===== config.mk =====
export PLATFORM = asap7
export DESIGN_NAME = uart_tx_fifo_cfg
export DESIGN_NICKNAME = d
export VERILOG_FILES = /design/src/rtl/uart_tx_fifo_cfg.sv
export SDC_FILE = /design/constraint.sdc
export NUM_CORES = 1
export LEC_CHECK = 0
export BUFFER_PORTS_ARGS = -buffer_cell BUFx2_ASAP7_75t_R
export CAP_MARGIN = 10
export CORE_ASPECT_RATIO = 0.7
export CORE_MARGIN = 0.75
export CORE_UTILIZATION = 30
export CORNER = WC
export DETAILED_ROUTE_END_ITERATION = 12
export GPL_TIMING_DRIVEN = 0
export HOLD_SLACK_MARGIN = 8.0
export PLACE_DENSITY = 0.5
export SKIP_CTS_REPAIR_TIMING = 1
export SYNTH_ARGS = -nofsm -noshare
export SYNTH_HDL_FRONTEND = slang
export SYNTH_SLANG_ARGS = --single-unit
export TNS_END_PERCENT = 30

===== constraint.sdc =====
# times in ps, capacitances in fF
create_clock -name CLK -period 715 [get_ports CLK]
set_input_delay 35.75 -clock CLK [delete_from_list [all_inputs] [get_ports CLK]]
set_output_delay 35.75 -clock CLK [all_outputs]
set_load 1 [all_outputs]

===== src/rtl/uart_tx_fifo_cfg.sv =====
// UART transmitter with input FIFO, run-time prescaler, 1/2 stop bits and per-frame parity.
// Optional line-break generation is compiled in with `define UART_TX_BREAK_EN.
module uart_tx_fifo_cfg #(
    parameter int WIDTH      = 8,
    parameter int FIFO_DEPTH = 4,
    parameter int PS_W       = 16
) (
    input  logic                        CLK,
    input  logic                        RST,
    input  logic [WIDTH-1:0]            P_DATA,
    input  logic                        DATA_VALID,
    output logic                        DATA_READY,
    input  logic                        PAR_EN,
    input  logic                        PAR_TYP,
    input  logic                        STOP2,
    input  logic [PS_W-1:0]             PRESCALE,
`ifdef UART_TX_BREAK_EN
    input  logic                        SEND_BREAK,
`endif
    output logic                        TX_OUT,
    output logic                        Busy,
    output logic [$clog2(FIFO_DEPTH):0] FIFO_COUNT
);

    localparam int AW    = $clog2(FIFO_DEPTH);
    localparam int CW    = AW + 1;
    localparam int IDX_W = $clog2(WIDTH + 5);

    localparam logic [PS_W-1:0]  PS_ONE    = PS_W'(1);
    localparam logic [CW-1:0]    CNT_ONE   = CW'(1);
    localparam logic [CW-1:0]    FULL_CNT  = CW'(FIFO_DEPTH);
    localparam logic [AW-1:0]    PTR_ONE   = AW'(1);
    localparam logic [IDX_W-1:0] IDX_ONE   = IDX_W'(1);
    localparam logic [IDX_W-1:0] LAST_DATA = IDX_W'(WIDTH - 1);

    typedef enum logic [2:0] {
        IDLE,
        START,
        DATA,
        PARITY,
        STOP
`ifdef UART_TX_BREAK_EN
        ,
        BREAK
`endif
    } state_t;

    function automatic logic parity_bit(input logic [WIDTH-1:0] word, input logic odd);
        return (^word) ^ odd;
    endfunction

    function automatic logic [PS_W-1:0] eff_prescale(input logic [PS_W-1:0] ps);
        return (ps == '0) ? PS_ONE : ps;
    endfunction

    // FIFO storage and pointers
    logic [WIDTH-1:0] mem_q [FIFO_DEPTH];
    logic [AW-1:0]    wr_ptr_q, wr_ptr_d;
    logic [AW-1:0]    rd_ptr_q, rd_ptr_d;
    logic [CW-1:0]    count_q, count_d;
    logic             push, pop;
    logic [WIDTH-1:0] head;

    // Frame sequencer state
    state_t           state_q, state_d;
    logic [PS_W-1:0]  cnt_q, cnt_d;
    logic [PS_W-1:0]  p_q, p_d;
    logic [IDX_W-1:0] idx_q, idx_d;
    logic [WIDTH-1:0] shift_q, shift_d;
    logic             par_q, par_d;
    logic             par_en_q, par_en_d;
    logic             stop2_q, stop2_d;
    logic             second_q, second_d;
    logic             tx_q, tx_d;
    logic             busy_q, busy_d;
    logic             bit_end;
    logic             launch;
`ifdef UART_TX_BREAK_EN
    logic             mark_q, mark_d;
    logic [IDX_W-1:0] brk_last;

    assign brk_last = IDX_W'(WIDTH + 1) + IDX_W'(par_en_q) + IDX_W'(stop2_q);
`endif

    assign DATA_READY = (count_q != FULL_CNT);
    assign FIFO_COUNT = count_q;
    assign head       = mem_q[rd_ptr_q];
    assign push       = DATA_VALID && DATA_READY;
    assign TX_OUT     = tx_q;
    assign Busy       = busy_q;

    always_comb begin
        wr_ptr_d = wr_ptr_q;
        rd_ptr_d = rd_ptr_q;
        count_d  = count_q;
        if (push) wr_ptr_d = wr_ptr_q + PTR_ONE;
        if (pop)  rd_ptr_d = rd_ptr_q + PTR_ONE;
        case ({push, pop})
            2'b10:   count_d = count_q + CNT_ONE;
            2'b01:   count_d = count_q - CNT_ONE;
            default: count_d = count_q;
        endcase
    end

    always_ff @(posedge CLK) begin
        if (RST) begin
            wr_ptr_q <= '0;
            rd_ptr_q <= '0;
            count_q  <= '0;
        end else begin
            wr_ptr_q <= wr_ptr_d;
            rd_ptr_q <= rd_ptr_d;
            count_q  <= count_d;
        end
    end

    always_ff @(posedge CLK) begin
        if (push) mem_q[wr_ptr_q] <= P_DATA;
    end

    // Every state ends a bit when the down-counter reaches zero; launch marks a frame boundary
    always_comb begin
        state_d  = state_q;
        cnt_d    = cnt_q;
        p_d      = p_q;
        idx_d    = idx_q;
        shift_d  = shift_q;
        par_d    = par_q;
        par_en_d = par_en_q;
        stop2_d  = stop2_q;
        second_d = second_q;
`ifdef UART_TX_BREAK_EN
        mark_d   = mark_q;
`endif
        pop      = 1'b0;
        launch   = 1'b0;
        bit_end  = (cnt_q == '0);
        if (!bit_end) cnt_d = cnt_q - PS_ONE;

        case (state_q)
            IDLE: launch = 1'b1;
            START: begin
                if (bit_end) begin
                    state_d = DATA;
                    idx_d   = '0;
                    cnt_d   = p_q - PS_ONE;
                end
            end
            DATA: begin
                if (bit_end) begin
                    cnt_d   = p_q - PS_ONE;
                    shift_d = shift_q >> 1;
                    if (idx_q == LAST_DATA) begin
                        state_d  = par_en_q ? PARITY : STOP;
                        second_d = 1'b0;
                    end else begin
                        idx_d = idx_q + IDX_ONE;
                    end
                end
            end
            PARITY: begin
                if (bit_end) begin
                    state_d  = STOP;
                    second_d = 1'b0;
                    cnt_d    = p_q - PS_ONE;
                end
            end
            STOP: begin
                if (bit_end) begin
                    if (stop2_q && !second_q) begin
                        second_d = 1'b1;
                        cnt_d    = p_q - PS_ONE;
                    end else begin
                        launch = 1'b1;
                    end
                end
            end
`ifdef UART_TX_BREAK_EN
            // Low for at least one frame of bit slots, then held while requested, then one mark slot
            BREAK: begin
                if (bit_end) begin
                    cnt_d = p_q - PS_ONE;
                    if (mark_q) begin
                        launch = 1'b1;
                    end else if (idx_q != brk_last) begin
                        idx_d = idx_q + IDX_ONE;
                    end else if (!SEND_BREAK) begin
                        mark_d = 1'b1;
                    end
                end
            end
`endif
            default: state_d = IDLE;
        endcase

        if (launch) begin
            state_d = IDLE;
`ifdef UART_TX_BREAK_EN
            if (SEND_BREAK) begin
                state_d  = BREAK;
                mark_d   = 1'b0;
                idx_d    = '0;
                p_d      = eff_prescale(PRESCALE);
                cnt_d    = eff_prescale(PRESCALE) - PS_ONE;
                par_en_d = PAR_EN;
                stop2_d  = STOP2;
            end else
`endif
            if (count_q != '0) begin
                pop      = 1'b1;
                state_d  = START;
                shift_d  = head;
                par_d    = parity_bit(head, PAR_TYP);
                par_en_d = PAR_EN;
                stop2_d  = STOP2;
                p_d      = eff_prescale(PRESCALE);
                cnt_d    = eff_prescale(PRESCALE) - PS_ONE;
            end
        end
    end

    always_comb begin
        tx_d = 1'b1;
        case (state_q)
            START:   tx_d = 1'b0;
            DATA:    tx_d = shift_q[0];
            PARITY:  tx_d = par_q;
`ifdef UART_TX_BREAK_EN
            BREAK:   tx_d = mark_q;
`endif
            default: tx_d = 1'b1;
        endcase
        busy_d = (state_q != IDLE);
    end

    // Line and Busy are registered copies of the current state, one cycle behind it
    always_ff @(posedge CLK) begin
        if (RST) begin
            state_q  <= IDLE;
            cnt_q    <= '0;
            p_q      <= PS_ONE;
            idx_q    <= '0;
            par_en_q <= 1'b0;
            stop2_q  <= 1'b0;
            second_q <= 1'b0;
            tx_q     <= 1'b1;
            busy_q   <= 1'b0;
`ifdef UART_TX_BREAK_EN
            mark_q   <= 1'b0;
`endif
        end else begin
            state_q  <= state_d;
            cnt_q    <= cnt_d;
            p_q      <= p_d;
            idx_q    <= idx_d;
            par_en_q <= par_en_d;
            stop2_q  <= stop2_d;
            second_q <= second_d;
            tx_q     <= tx_d;
            busy_q   <= busy_d;
`ifdef UART_TX_BREAK_EN
            mark_q   <= mark_d;
`endif
        end
        shift_q <= shift_d;
        par_q   <= par_d;
    end

endmodule


### Yosys cells after proc, flatten, opt, wreduce, memory -nomap -nowiden

Memories as Yosys holds them, arrays and structs flattened. A register that Yosys moved wholly into a read port is not among the register bits.
Cells that the tools add are included.
Widths: inputs -> output; s select.

* register bits after elaboration: 60
* RAM bits: 32
* input port bits: 30
* output and inout bits: 6
* word-level logic and storage cells: 103
* memories: 1

* add/subtract/negate cells: 8
* equality and inequality tests: 20
* mux-type cells: 41
* bitwise operators: 1
* reductions and logical operators: 18

Memories
* mem_q: words 4, bits a word 8, rd ports 1, clocked after memory_dff 1, wr ports 1, RTL line 57 `logic [WIDTH-1:0] mem_q [FIFO_DEPTH];`

Operator list (number)
* $mux 16: 7
* $sub 16x1->16 const B: 3
* $logic_not 16->1: 2
* $mux 8: 4
* $pmux 16 s2: 1
* $mux 3: 6
* $ne 3x3->1 const B: 5
* $ne 2x2->1 const B: 7
* $mux 1: 12
* $mux 4: 3
* $pmux 3 s4: 1
* $reduce_bool 3->1: 3
* $pmux 4 s2: 1
* $reduce_xor 8->1: 1
* $eq 3x2->1 const B: 2
* $pmux 1 s3: 2
* $pmux 3 s2: 1
* $reduce_and 6->1: 1
* $reduce_and 5->1: 1
* $add 2x1->2 const B: 2
* $add 4x1->4 const B: 1
* $eq 4x3->1 const B: 1
* $mux 2: 2
* $reduce_and 4->1: 1
* 16 further kinds: 18

### Depth between registers and ports, before layout

Gate-level depths: netlist of run 1.

* word-level depth: 8
* mapped depth: 10
* depth with buffers taken out: 7

### Least setup slack after synthesis of run 1

Ideal clock, no wire load.

* kind: register -> register
* start: reg p_q[0]
* end: reg cnt_q[12]
* library setup time: 8.5 ps
* arrival: 509.8 ps
* data required time: 706.5 ps
* slack: 196.7 ps
* stages on the path, launching flop included: 9
* path buffers: 1
* clock period less this slack: 518.3 ps
* cell sequence: DFFHQNx1 -> AND5x1 -> AND5x1 -> AND2x2 -> AND3x1 -> XNOR2x2 -> AO221x1 -> OA211x2 -> BUFx2

* longest elaborated chain between the ends: 6
* elaborated cells on any way between the ends: 7
* those cells by class: 1 x add/sub; 6 x mux

RTL lines
* start: declaration: RTL line 67 `logic [PS_W-1:0] p_q, p_d;`
* start signal: assignment: RTL line 254 `p_q <= p_d;`
* $sub 16x1->16 (*)
* $mux 16: RTL line 170 `if (stop2_q && !second_q) begin`
* $mux 16: RTL line 169 `if (bit_end) begin`
* $pmux 16 s2 (*): RTL line 140 `case (state_q)`
* $mux 16: RTL line 209 `if (count_q != '0) begin`
* $mux 16 (*): RTL line 196 `if (launch) begin`
* end signal: assignment: RTL line 253 `cnt_q <= cnt_d;`
* end: declaration: RTL line 66 `logic [PS_W-1:0] cnt_q, cnt_d;`

Mark *: on every way between the ends. The rest lies on a longest branch, timed or not.
A chain may end at the register's enable or synchronous reset.

### Worst setup path after layout of run 1

* start: reg cnt_q[0]
* end: reg state_q[0]

* longest elaborated chain between the ends: 5
* elaborated cells on any way between the ends: 10
* those cells by class: 5 x eq/ne; 3 x mux; 2 x reduce/logical

RTL lines
* $logic_not 16->1 (*): RTL line 137 `bit_end = (cnt_q == '0);`
* $mux 1: RTL line 169
* $pmux 1 s2: RTL line 140
* $ne 3x3->1 (no source line) / $ne 2x1->1 (equally long branches)
* $reduce_and 5->1 (no source line)
* end signal: assignment: RTL line 252 `state_q <= state_d;`
* end: declaration: RTL line 65 `state_t state_q, state_d;`

Marked as above.

==> results.json, run 1 <==
{
  "status": "finished clean",
  "dr.pass1.iters": 4,
  "path_clk_slew_ps": 46,
  "cts_max_path_buffers": 2,
  "worstPathMaxFanout": 10,
  "die_x_um": 21.16,
  "min-delay-start": "PAR_TYP",
  "route.detailed.drc": 0,
  "slew_viol_final": 0,
  "end_kind": "register",
  "wl_m2_um": 891,
  "synth_flop_cell": "DFFHQNx1",
  "wl_um": 1765,
  "cts_buffers": 9,
  "synth-simple-area-share_pct": 23.47,
  "avgSynthCellArea_um2": 0.1303,
  "r2r_cells": 9,
  "netlist-cell-type-count": 31,
  "cp_slowest_cell": "DFFHQNx1",
  "fin_tns_setup_ps": 0,
  "rsz0062_at_grt": "no",
  "cp_slowest_stage_delay_ps": 111,
  "synth_comb_area_leader": "compound AO/OA/AOI/OAI gates",
  "dp_cells": 758,
  "routabilityCongestion": 0.5485,
  "wl_m4_um": 100,
  "p_per_area_mw_per_mm2": 8168,
  "hold_path_end": "par_q",
  "htree_levels": 3,
  "die_y_um": 15.26,
  "p_leak_nw": 1050,
  "tightest_slew_ps": 131.3,
  "crit_family": "compound AO/OA/AOI/OAI gates",
  "numPortBuffers": 35,
  "crit_type": "register to register",
  "hold_violations": 0,
  "cts_tree": "done",
  "slew_headroom_pct": 58.97,
  "grt_pass1_vias": 5249,
  "finalCritPeriodShare_pct": 82.99,
  "drtIter0Drc": 151,
  "synthAdderAreaFrac_pct": 0,
  "synthesis.area_um2": 81.20,
  "cp_cell_sequence": "AND4x1 -> AND4x1 -> AOI21x1 -> AO21x1 -> BUFx3 -> BUFx2 -> OA21x2 -> OA21x2 -> NOR2x1",
  "reg2reg_from": "cnt_q[0]",
  "dieArea_um2": 323.0,
  "initial_utilization_pct": 30.60,
  "wire_per_inst_um": 2.201,
  "insertion_delay_ps": 100,
  "r2r_slack_ps": 122,
  "clock-sinks": 94,
  "fmax_ghz": 1.685,
  "crit_start": "cnt_q[0]",
  "grt_pass1_wl_um": 2693,
  "diodes": 0,
  "grt_use_total_pct": 6.636,
  "wl_m3_um": 745,
  "layoutNonFillerInstCount": 802,
  "maxCapViolCount": 0,
  "synth-xor-area-share_pct": 6.913,
  "peakVddDrop_mv": 1.708,
  "syn2layout_area_growth_pct": 11.53,
  "vias": 5765,
  "netlist_instances": 623,
  "clock_skew_ps": 8.654,
  "syn_nets": 653,
  "pin_count": 36,
  "ys_seq_area_share_pct": 33.76,
  "synthArstFlopShare_pct": 0,
  "synth-seq-cells": 94,
  "crit_required_ps": 790,
  "finalSetupViolCount": 0,
  "final.min_clock_period_ps": 593.4,
  "ys_warn_count": 1,
  "routed_via_density": 7.188,
  "grt_overflow": 0,
  "ant_nets": 0,
  "drive_above_1_share_pct": 43.30,
  "hold_path_class": "input pin to register",
  "worstSetupStartpointType": "register",
  "rows": 50,
  "critPathArrivalTime_ps": 669,
  "hpwl_um": 1346,
  "synth_compound_area_share_pct": 27.89,
  "timing.rr.end": "state_q[0]",
  "crit_buf_inv": 2,
  "clockRootBuffer": "BUFx4",
  "core-area_um2": 265.4,
  "worstHoldPathCells": 5,
  "design_power_total_w": 0.0007396,
  "grt_max_degree": 17,
  "final_nets": 727
}
per-stage QoR:
step / utilization (%) / cell area [µm²] / hold WS, ps / worst slack (ps)
6_report: 34.13 / 90.56 / 15.09 / 121.6
5_1_grt: 34.13 / 90.56 / 8.856 / 100.7
4_1_cts: 33.36 / 88.52 / -34.59 / 122.6
3_5_place_dp: 32.66 / 86.66 / 81.52 / 129.1
3_3_place_gp: 32.66 / 86.66 / 80.79 / 134.1
2_1_floorplan: - / 81.20 / 45.91 / 196.7
registers in the layout, indices dropped and copies added, names as in the netlist, named ones only:
signal,cells
FIFO_COUNT,3
cnt_q,16
idx_q,4
p_q,16
second_q,1
par_q,1
Busy,1
par_en_q,1
stop2_q,1
mem_q,32
TX_OUT,1
state_q,3
wr_ptr_q,2
shift_q,8
rd_ptr_q,2
synthesized netlist by cell type (all sizes together), types with 2 or more instances:
| library cell | count | area (µm²) |
|---|---|---|
| NAND2 | 43 | 3.762 |
| INV | 34 | 1.487 |
| AND5 | 4 | 0.6415 |
| AO21 | 59 | 5.161 |
| OR5 | 2 | 0.2333 |
| OA211 | 46 | 5.365 |
| AO221 | 6 | 0.8748 |
| NOR3 | 4 | 0.6415 |
| NOR2 | 48 | 4.199 |
| AND2 | 36 | 3.149 |
| AOI211 | 13 | 2.274 |
| OA21 | 17 | 1.735 |
| OR2 | 7 | 0.6415 |
| AO211 | 16 | 3.732 |
| XOR2 | 7 | 1.123 |
| AND4 | 9 | 0.9185 |
| DFFHQN | 94 | 27.41 |
| AND3 | 24 | 2.100 |
| OR4 | 4 | 0.4228 |
| OR3 | 25 | 2.187 |
| XNOR2 | 28 | 4.491 |
| AOI21 | 16 | 1.866 |
| OAI21 | 13 | 1.516 |
| BUF | 66 | 4.986 |
where the power goes:
group	total [W]	internal, W	switching (W)
Combinational	0.000405	0.000223	0.000181
Sequential	0.000263	0.000215	0.0000483
Clock	0.0000713	0.0000254	0.0000459
Total	0.000740	0.000463	0.000276
kinds of logic after synthesis:
kind of cell / count (synthesis)
AND/OR/NAND/NOR: 207
AO/OA/AOI/OAI: 187
buffers and inverters: 100
flip-flops: 94
XOR/XNOR: 35
layer usage:
metal	global-route usage, %	part of all wire (%)	vias up
M7	0	0	-
M3	11.67	42	218
M5	1.300	1.6	0
M4	2.005	5.7	32
M2	17.39	50	3221
M1	-	-	2294
M6	0	0	0
layout make-up:
class,instances,area [µm²]
Fill cell,1257,174.8
Multi-Input combinational cell,429,47.31
Sequential cell,94,27.41
Buffer,66,4.986
Timing Repair Buffer,63,4.593
Tap cell,100,2.916
Inverter,34,1.487
Clock buffer,11,1.152
Clock inverter,5,0.6998
layout by cell type, fill, tap and decap left out, types with 17 or more instances in the layout:
| master | synthesis | routed |
|---|---|---|
| BUFx2 | 62 | 125 |
| DFFHQNx1 | 94 | 94 |
| AO21x1 | 59 | 59 |
| NOR2x1 | 48 | 48 |
| OA211x2 | 46 | 46 |
| NAND2x1 | 43 | 43 |
| AND2x2 | 36 | 36 |
| INVx1 | 34 | 34 |
| XNOR2x2 | 28 | 28 |
| OR3x1 | 25 | 25 |
| AND3x1 | 24 | 24 |
| OA21x2 | 17 | 17 |
worst register-to-register path: stages (launching register included):
cell and delay [ps]:
DFFHQNx1 111, AND4x1 75, AND4x1 77, AOI21x1 51
AO21x1 48, BUFx3 42, BUFx2 69, OA21x2 46
OA21x2 37, NOR2x1 14
how the worst max path moves through the flow:
stage	endpoint	slack, ps	cells after the start
2_1_floorplan	cnt_q[12]	197	8
3_3_place_gp	state_q[0]	134	9
3_5_place_dp	state_q[0]	129	9
4_1_cts	state_q[0]	123	9
5_1_grt	state_q[0]	101	9
6_report	state_q[0]	122	9
Power figures use the tool's default switching activity.
==> run 2, diff against run 1 <==
--- a/config.mk
+++ b/config.mk
@@ -14,7 +14,7 @@
 export DETAILED_ROUTE_END_ITERATION = 12
 export GPL_TIMING_DRIVEN = 0
 export HOLD_SLACK_MARGIN = 8.0
-export PLACE_DENSITY = 0.5
+export PLACE_DENSITY = 0.52
 export SKIP_CTS_REPAIR_TIMING = 1
 export SYNTH_ARGS = -nofsm -noshare
 export SYNTH_HDL_FRONTEND = slang
==> constraint.sdc (replaced) <==
# times in ps, capacitances in fF
create_clock -name CLK -period 540 [get_ports CLK]
set_input_delay 27 -clock CLK [delete_from_list [all_inputs] [get_ports CLK]]
set_output_delay 27 -clock CLK [all_outputs]
set_load 1 [all_outputs]
==> run 2 against run 1 <==
  * Clock power is 57% higher
  * Fmax is 11% higher
  * Power is 41% higher
  * Via count is 2.8% higher
  * Critical path type unchanged
  * Utilization is 1.8 points higher
  * Die area stayed put
  * Combinational power is 43% higher
  * Clock skew is 1.3 ps higher
  * Hold slack worse by 3.6 ps
  * Cell area is 5.2% higher
  * Largest power group unchanged
==> results.json, run 2 (synthesized netlist as in run 1, its figures left out) <==
{
  "crit_required_ps": 641,
  "initial_utilization_pct": 30.60,
  "cp_cell_sequence": "AND4x2 -> AND4x2 -> AOI21x1 -> AO21x1 -> BUFx6f -> BUFx2 -> OA211x2 -> BUFx2",
  "finalCritPeriodShare_pct": 98.78,
  "wl_m3_um": 765,
  "end_kind": "register",
  "finalSetupViolCount": 0,
  "final_cell_mix": "BUFx2, DFFHQNx1, AO21x1, NOR2x1, OA211x2",
  "rows": 50,
  "grt_overflow": 0,
  "fmax_ghz": 1.875,
  "clock_skew_ps": 9.956,
  "dr.pass1.iters": 5,
  "wl_um": 1803,
  "place_area_um2": 86.66,
  "worstPathMaxFanout": 10,
  "fin_area_um2": 95.29,
  "vias": 5928,
  "routed.top_layer": "M5",
  "tightest_slew_ps": 105.2,
  "hold_path_class": "input pin to register",
  "worstHoldPathCells": 4,
  "pin_count": 36,
  "p_per_area_mw_per_mm2": 10910,
  "largestRegisters": "mem_q: 32 flops, cnt_q: 16 flops, p_q: 16 flops",
  "grt_use_total_pct": 6.713,
  "final.min_clock_period_ps": 533.4,
  "mostFrequentLayoutCell": "BUFx2",
  "numPortBuffers": 35,
  "diodes": 0,
  "die_x_um": 21.16,
  "dieArea_um2": 323.0,
  "htree_levels": 3,
  "wl_m4_um": 110,
  "grt_pass1_vias": 5230,
  "ant_nets": 0,
  "drive_above_1_share_pct": 47.09,
  "cts_max_path_buffers": 2,
  "top_register": "mem_q",
  "core-area_um2": 265.4,
  "cp_slowest_stage_delay_ps": 114,
  "insertion_delay_ps": 102,
  "slew_viol_final": 0,
  "syn2layout_area_growth_pct": 17.36,
  "worstSetupStartpointType": "register",
  "cp_slowest_cell": "DFFHQNx1",
  "route.detailed.drc": 0,
  "peakVddDrop_mv": 2.143,
  "layout_setup_ws_ps": 6.579,
  "rsz0062_at_grt": "yes",
  "largest_reg_flops": 32,
  "cts_buffers": 9,
  "wl_m2_um": 902,
  "final_nets": 764,
  "grt_max_degree": 19,
  "routed_via_density": 7.066,
  "status": "finished clean",
  "clock-sinks": 94,
  "pre_cts_ws_ps": -41.75,
  "slew_headroom_pct": 67.12,
  "hpwl_um": 1348,
  "clockRootBuffer": "BUFx4",
  "grt_pass1_wl_um": 2724,
  "wire_per_inst_um": 2.149,
  "crit_type": "register to register",
  "design_power_total_w": 0.001040,
  "critPathArrivalTime_ps": 634,
  "die_y_um": 15.26,
  "path_clk_slew_ps": 50,
  "routabilityCongestion": 0.5453,
  "maxCapViolCount": 0,
  "hold_violations": 0,
  "post-route-util_pct": 35.91,
  "p_leak_nw": 1130,
  "drtIter0Drc": 132,
  "r2r_cells": 8,
  "cts_tree": "done"
}
## run 2: cell count changes in the layout (fill, tap and decap cells not counted), sizes merged
cell,before,now
INV,38,37
CKINVDC,1,3
BUF,140,176
## run 2: cell type report
type                       instances  area, µm²
fill                            1273      170.1
timing repair buffer             100      7.305
tap                              100      2.916
sequential                        94      27.41
clock inverter                     6      1.254
clock buffer                      10      1.356
buffer                            66      5.672
inverter                          34      1.502
multi-input combinational        429      47.88
## run 2: worst paths after layout
path                                 end  slack (ps)   startpoint
worst max register to register   stop2_q           7     cnt_q[1]
worst max-delay path             stop2_q           7     cnt_q[1]
worst min-delay path            cnt_q[5]          12  PRESCALE[5]
worst min register to register     par_q          86        par_q
## run 2: report_power, final
part | internal [W] | switching, W | total [W]
clock network | 0.0000453 | 0.0000664 | 0.000112
registers | 0.000284 | 0.0000637 | 0.000348
logic | 0.000327 | 0.000252 | 0.000580
total | 0.000657 | 0.000382 | 0.00104
## run 2: layer usage
layer,global-route usage (%),vias to the layer above
M4,1.647,39
M2,18.15,3275
M3,11.51,246
M5,1.467,0
M1,-,2368
M6,0,0
M7,0,-
## run 2: stage by stage
step / std cells / TNS (ps) / hold slack [ps]
after floorplan: 623 / 0 / 37.16
after global placement: 758 / -684.3 / 71.84
after detailed placement: 758 / -805.3 / 72.29
after CTS: 774 / -1051 / -45.92
after global routing: 839 / -3.779 / 9.101
final: 839 / 0 / 11.51
## run 2: worst max-delay path: cells and delay by family (launching register included)
family | cells | cell delay, ps
simple gates | 2 | 144
compound gates | 3 | 143
buf+inv | 3 | 123
flops | 1 | 114
